==> src/rtl/icache_port_arbiter.sv <==
// icache_port_arbiter: shares the ICache request port between instruction fetches and CACHE ops,
// drains fetches before an op and drops responses of flushed fetches. Stats: ICACHE_ARB_STATS_EN.
module icache_port_arbiter #(
   parameter int unsigned MAX_OUTSTANDING = 2
) (
   input  logic        clk,
   input  logic        resetn,
   input  logic        fetch_req,
   input  logic [7:0]  fetch_index,
   input  logic [3:0]  fetch_offset,
   output logic        fetch_addr_ok,
   output logic        fetch_data_ok,
   output logic [31:0] fetch_rdata,
   input  logic        flush,
   input  logic        cop_req,
   input  logic [7:0]  cop_index,
   input  logic [2:0]  cop_op,
   output logic        cop_addr_ok,
   output logic        cop_done,
   output logic        icache_req,
   output logic        icache_is_op,
   output logic [7:0]  icache_index,
   output logic [3:0]  icache_offset,
   output logic [2:0]  icache_op,
   input  logic        icache_addr_ok,
   input  logic        icache_data_ok,
   input  logic [31:0] icache_rdata,
   output logic [31:0] stat_fetch_grants,
   output logic [31:0] stat_cop_stall,
   output logic [1:0]  dbg_state
);

   // Handshake: a request transfers in the cycle icache_req & icache_addr_ok; a response
   // or op completion is the single cycle icache_data_ok is high. Nothing is held back.
   typedef enum logic [1:0] {
      IDLE     = 2'd0,
      FETCH    = 2'd1,
      DRAIN    = 2'd2,
      COP_WAIT = 2'd3
   } state_e;

   state_e     state_q, state_d;
   logic [1:0] outst_q, outst_d;
   logic [1:0] discard_q, discard_d;
   logic       room;
   logic       drive_fetch, drive_op;
   logic       fetch_acc, cop_acc, resp;

   assign room = 32'(outst_q) < MAX_OUTSTANDING;

   always_comb begin
      drive_fetch = 1'b0;
      drive_op    = 1'b0;
      case (state_q)
         IDLE: begin
            drive_op    = cop_req;
            drive_fetch = fetch_req & ~cop_req;
         end
         FETCH:   drive_fetch = fetch_req & ~cop_req & room;
         DRAIN:   drive_op    = cop_req & (outst_q == 2'd0) & (discard_q == 2'd0);
         default: ;
      endcase
      drive_fetch = drive_fetch & resetn;
      drive_op    = drive_op & resetn;
   end

   assign fetch_acc = drive_fetch & icache_addr_ok;
   assign cop_acc   = drive_op & icache_addr_ok;
   // Only fetch responses that some accepted request is still waiting for count.
   assign resp      = resetn & icache_data_ok & (state_q != COP_WAIT) & (outst_q != 2'd0);

   always_comb begin
      outst_d   = outst_q + {1'b0, fetch_acc} - {1'b0, resp};
      discard_d = discard_q;
      if (flush) begin
         discard_d = outst_d;
      end else if (resp && (discard_q != 2'd0)) begin
         discard_d = discard_q - 2'd1;
      end
      state_d = state_q;
      case (state_q)
         IDLE: begin
            if (cop_acc)        state_d = COP_WAIT;
            else if (fetch_acc) state_d = FETCH;
         end
         FETCH: begin
            if (cop_req)                state_d = DRAIN;
            else if (outst_d == 2'd0)   state_d = IDLE;
         end
         DRAIN:    if (cop_acc) state_d = COP_WAIT;
         COP_WAIT: if (icache_data_ok) state_d = IDLE;
         default:  state_d = IDLE;
      endcase
   end

   always_ff @(posedge clk or negedge resetn) begin
      if (!resetn) begin
         state_q   <= IDLE;
         outst_q   <= 2'd0;
         discard_q <= 2'd0;
      end else begin
         state_q   <= state_d;
         outst_q   <= outst_d;
         discard_q <= discard_d;
      end
   end

   assign icache_req    = drive_fetch | drive_op;
   assign icache_is_op  = drive_op;
   assign icache_index  = drive_op ? cop_index : (drive_fetch ? fetch_index : 8'd0);
   assign icache_offset = drive_fetch ? fetch_offset : 4'd0;
   assign icache_op     = drive_op ? cop_op : 3'd0;
   assign fetch_addr_ok = fetch_acc;
   assign cop_addr_ok   = cop_acc;
   assign fetch_data_ok = resp & (discard_q == 2'd0) & ~flush;
   assign fetch_rdata   = resetn ? icache_rdata : 32'd0;
   assign cop_done      = resetn & (state_q == COP_WAIT) & icache_data_ok;
   assign dbg_state     = state_q;

`ifdef ICACHE_ARB_STATS_EN
   logic [31:0] stat_fetch_grants_q, stat_fetch_grants_d;
   logic [31:0] stat_cop_stall_q, stat_cop_stall_d;

   always_comb begin
      stat_fetch_grants_d = stat_fetch_grants_q + {31'd0, fetch_acc};
      stat_cop_stall_d    = stat_cop_stall_q + {31'd0, cop_req & ~cop_acc};
   end

   always_ff @(posedge clk or negedge resetn) begin
      if (!resetn) begin
         stat_fetch_grants_q <= 32'd0;
         stat_cop_stall_q    <= 32'd0;
      end else begin
         stat_fetch_grants_q <= stat_fetch_grants_d;
         stat_cop_stall_q    <= stat_cop_stall_d;
      end
   end

   assign stat_fetch_grants = stat_fetch_grants_q;
   assign stat_cop_stall    = stat_cop_stall_q;
`else
   assign stat_fetch_grants = 32'd0;
   assign stat_cop_stall    = 32'd0;
`endif

endmodule

==> config.mk <==
export PLATFORM = asap7
export DESIGN_NAME = icache_port_arbiter
export DESIGN_NICKNAME = d
export VERILOG_FILES = /design/src/rtl/icache_port_arbiter.sv
export SDC_FILE = /design/constraint.sdc
export NUM_CORES = 1
export LEC_CHECK = 0
export ABC_AREA = 1
export BUFFER_PORTS_ARGS = -buffer_cell BUFx4_ASAP7_75t_R
export CAP_MARGIN = 20
export CORE_ASPECT_RATIO = 1.2
export CORE_MARGIN = 1
export CORE_UTILIZATION = 33
export CORNER = BC
export CTS_CLUSTER_DIAMETER = 25
export DETAILED_ROUTE_END_ITERATION = 8
export PLACE_DENSITY_LB_ADDON = 0.25
export SKIP_CTS_REPAIR_TIMING = 1
export SLEW_MARGIN = 30
export SYNTH_ARGS = -nofsm -noshare
export SYNTH_HDL_FRONTEND = slang
export SYNTH_SLANG_ARGS = --single-unit
export TNS_END_PERCENT = 20
==> constraint.sdc <==
# times in ps, capacitances in fF
create_clock -name clk -period 185 [get_ports clk]
set_clock_uncertainty 20 [all_clocks]
set_input_delay 46.25 -clock clk [delete_from_list [all_inputs] [get_ports clk]]
set_output_delay 46.25 -clock clk [all_outputs]
set_load 5 [all_outputs]
==> metrics.md <==
| Metric | Value |
|---|---|
| Clk root buf | `BUFx2` |
| Drt total wl | `621 µm` |
| Top area cells in the synthesized netlist | `BUFx2, AND2x2, DFFASRHQNx1` |
| Worst Hold Class | `in -> async` |
| Net count, final | `422` |
| # fillers | `330` |
| Final hold vios | `0` |
| Status | `finished, violations left` |
| Io pins | `181` |
| Yosys reg bits | `6` |
| Power density over the cells | `23760 nW/µm²` |
| Vias in the first global route | `2082` |
| Netlist Area Pre-Place | `19.95 µm²` |
| Post-synthesis sequential area ratio | `11.40%` |
| Yosys warning count | `1` |
| Starting Density | `33.94%` |
| WL/cell | `1.479 µm` |
| Final Util | `63.97%` |
| Final cell count without fillers | `420` |
| Critical R2R Launch | `dbg_state[1]` |
| Critical Path End | `icache_index[1]` |
| Worst Setup End Kind | `output port` |
| Clk slew on worst S/H paths | `10 ps` |
| Syn avg cell area | `0.09973 µm²` |
| Die Y | `10.52 µm` |
| Worst slew pin tran | `44.07 ps` |
| Reg2Reg Setup Slack | `-41 ps` |
| Core area | `58.76 µm²` |
| ANT cells | `0` |
| CP arrival | `175 ps` |
| Total power | `893.0 µW` |
| First-pass GRT wire length | `904 µm` |
| Area share of the leading cell type in the synthesized netlist | `25.22%` |
| Via density | `4.993` |
| Final GP Congestion | `0.5316` |
| RSZ-0062 raised after global routing | `yes` |
| Placed cells | `409` |
| Routed Antenna Nets | `0` |
| Chip width | `9.096 µm` |
| Final Setup Violations | `61` |
| CTS tree | `built` |
| Fin crit share | `130.3%` |
| Drc violations | `0` |
| Peak VDD IR | `4955 µV` |
| Lkg Pwr | `26.13 nW` |
| Worst slew margin | `86.23%` |
| Syn Inst Count | `200` |
| Max-slew violation count | `0` |
| Fraction of layout cells with a size suffix above 1 | `64.53%` |
| Setup WS post-layout | `-56.03 ps` |
| Largest net degree at the start of global routing | `34` |
| Port Buf Inserts | `116` |
| # H-tree levels | `1` |
| Area leader, netlist | `BUFx2` |
| Pre-Repair DR Iteration Count | `3` |
| Reg2reg path depth | `13` |
| Grt ovf | `0` |
| CP Launch Point | `outst_q[1]` |
| Nature of the critical path startpoint | `flip-flop` |
| Ys async rst share | `100.0%` |
| Row cnt | `31` |
| Max FO, Critical Path | `11` |
| Hold WS | `2.851 ps` |
| Library cells used by synthesis | `29` |
| Violated checks | `negative setup slack` |
| Hpwl dp | `561.9 µm` |
| Worst skew pair latency | `27 ps` |
| Max Freq | `4149 MHz` |
| Setup WS pre-CTS | `-45.34 ps` |
| Reg2reg end | `dbg_state[1]` |
| Synth Flop Type | `DFFASRHQNx1` |
| Post-synth top cells | `BUFx2, AND2x2, INVx1, NAND2x1, AND3x1` |
| Die area | `95.64 µm²` |
| CP required | `119 ps` |
| Via count | `2097` |
| Cell with the most instances after synthesis | `BUFx2` |
| Period minus WS final | `241.0 ps` |
| Total CTS buffers | `3` |
| Area added between synthesis and finish | `88.45%` |
| Iteration-0 DRC Markers | `17` |
| Setup CP Type | `reg -> out` |
| Max-Cap Viols | `0` |
| Deepest clock path buffer count | `2` |
| Clk sinks | `6` |
| GRT Total Usage | `7.338%` |
-- worst min-delay path by stage --
stage / startpoint / endpoint / slack [ps] / depth (start not counted)
floorplan: resetn / dbg_state[0] / 9 / 0
global placement: discard_q[1] / discard_q[1] / 30 / 2
detailed placement: discard_q[1] / discard_q[1] / 29 / 2
CTS: resetn / dbg_state[0] / 12 / 2
global route: resetn / dbg_state[0] / 2 / 2
finish: resetn / dbg_state[0] / 3 / 2
-- cells by family (layout without fill, tap and decap cells) --
kind of cell           Yosys count  after routing  share of synthesized area [%]
AO/OA/AOI/OAI                   30             30                          17.91
XOR/XNOR                         2              2                          1.681
buffers and inverters           90            180                          32.38
flip-flops                       6              6                          11.40
other                            2             70                         0.4386
AND/OR/NAND/NOR                 70             70                          36.18
-- metal layers --
metal	GRT usage (%)	routed length [µm]	up-vias
M5	4.562	60	0
M1	-	-	815
M2	13.77	184	991
M4	4.254	110	91
M7	0	0	-
M3	13.67	266	200
M6	0	0	0
-- cells in the final DEF (no fill, tap or decap), drive strengths merged --
| master | synthesis | layout |
|---|---|---|
| AND2 | 33 | 33 |
| AND3 | 10 | 10 |
| AO21 | 4 | 4 |
| AO32 | 8 | 8 |
| AOI21 | 6 | 6 |
| AOI211 | 1 | 1 |
| BUF | 73 | 163 |
| DFFASRHQN | 6 | 6 |
| INV | 17 | 17 |
| NAND2 | 14 | 14 |
| NAND3 | 4 | 4 |
| NOR2 | 8 | 8 |
| NOR3 | 1 | 1 |
| OA211 | 1 | 1 |
| OA31 | 1 | 1 |
| OAI21 | 8 | 8 |
| OAI22 | 1 | 1 |
| TIEHI | 1 | 6 |
| TIELO | 1 | 64 |
| XOR2 | 2 | 2 |
-- report_power, final --
group | switching (mW) | internal (mW)
logic | 0.399 | 0.369
registers | 0.0142 | 0.0704
clock network | 0.0181 | 0.0215
-- sequential cells by signal (all words and copies together), names as in the netlist --
| signal | count |
|---|---|
| dbg_state | 2 |
| outst_q | 2 |
| discard_q | 2 |
-- per-stage QoR --
| stage | area [µm²] | setup TNS (ps) |
|---|---|---|
| 6_report | 37.59 | -1713 |
| 5_1_grt | 37.59 | -1931 |
| 4_1_cts | 35.30 | -2299 |
| 3_5_place_dp | 35.08 | -1841 |
| 3_3_place_gp | 35.08 | -1821 |
| 2_1_floorplan | 23.42 | -408.2 |
-- critical path, stage by stage, from the launching register on --
cell and delay, ps:
DFFASRHQNx1 58, NAND2x2 15, OAI21x1 13, BUFx6f 18, AO32x2 27, BUFx6f 15
-- area by class of cell --
cell class | count | area, µm² | area share (%)
inverter | 17 | 0.9769 | 2.599
sequential | 6 | 2.274 | 6.051
clock buffer | 3 | 0.2187 | 0.5818
tap | 62 | 1.808 | 4.810
timing repair buffer | 160 | 17.54 | 46.66
tie | 70 | 3.062 | 8.146
multi-input combinational | 102 | 11.71 | 31.15
Note: power is estimated with default switching activity, not from simulation.
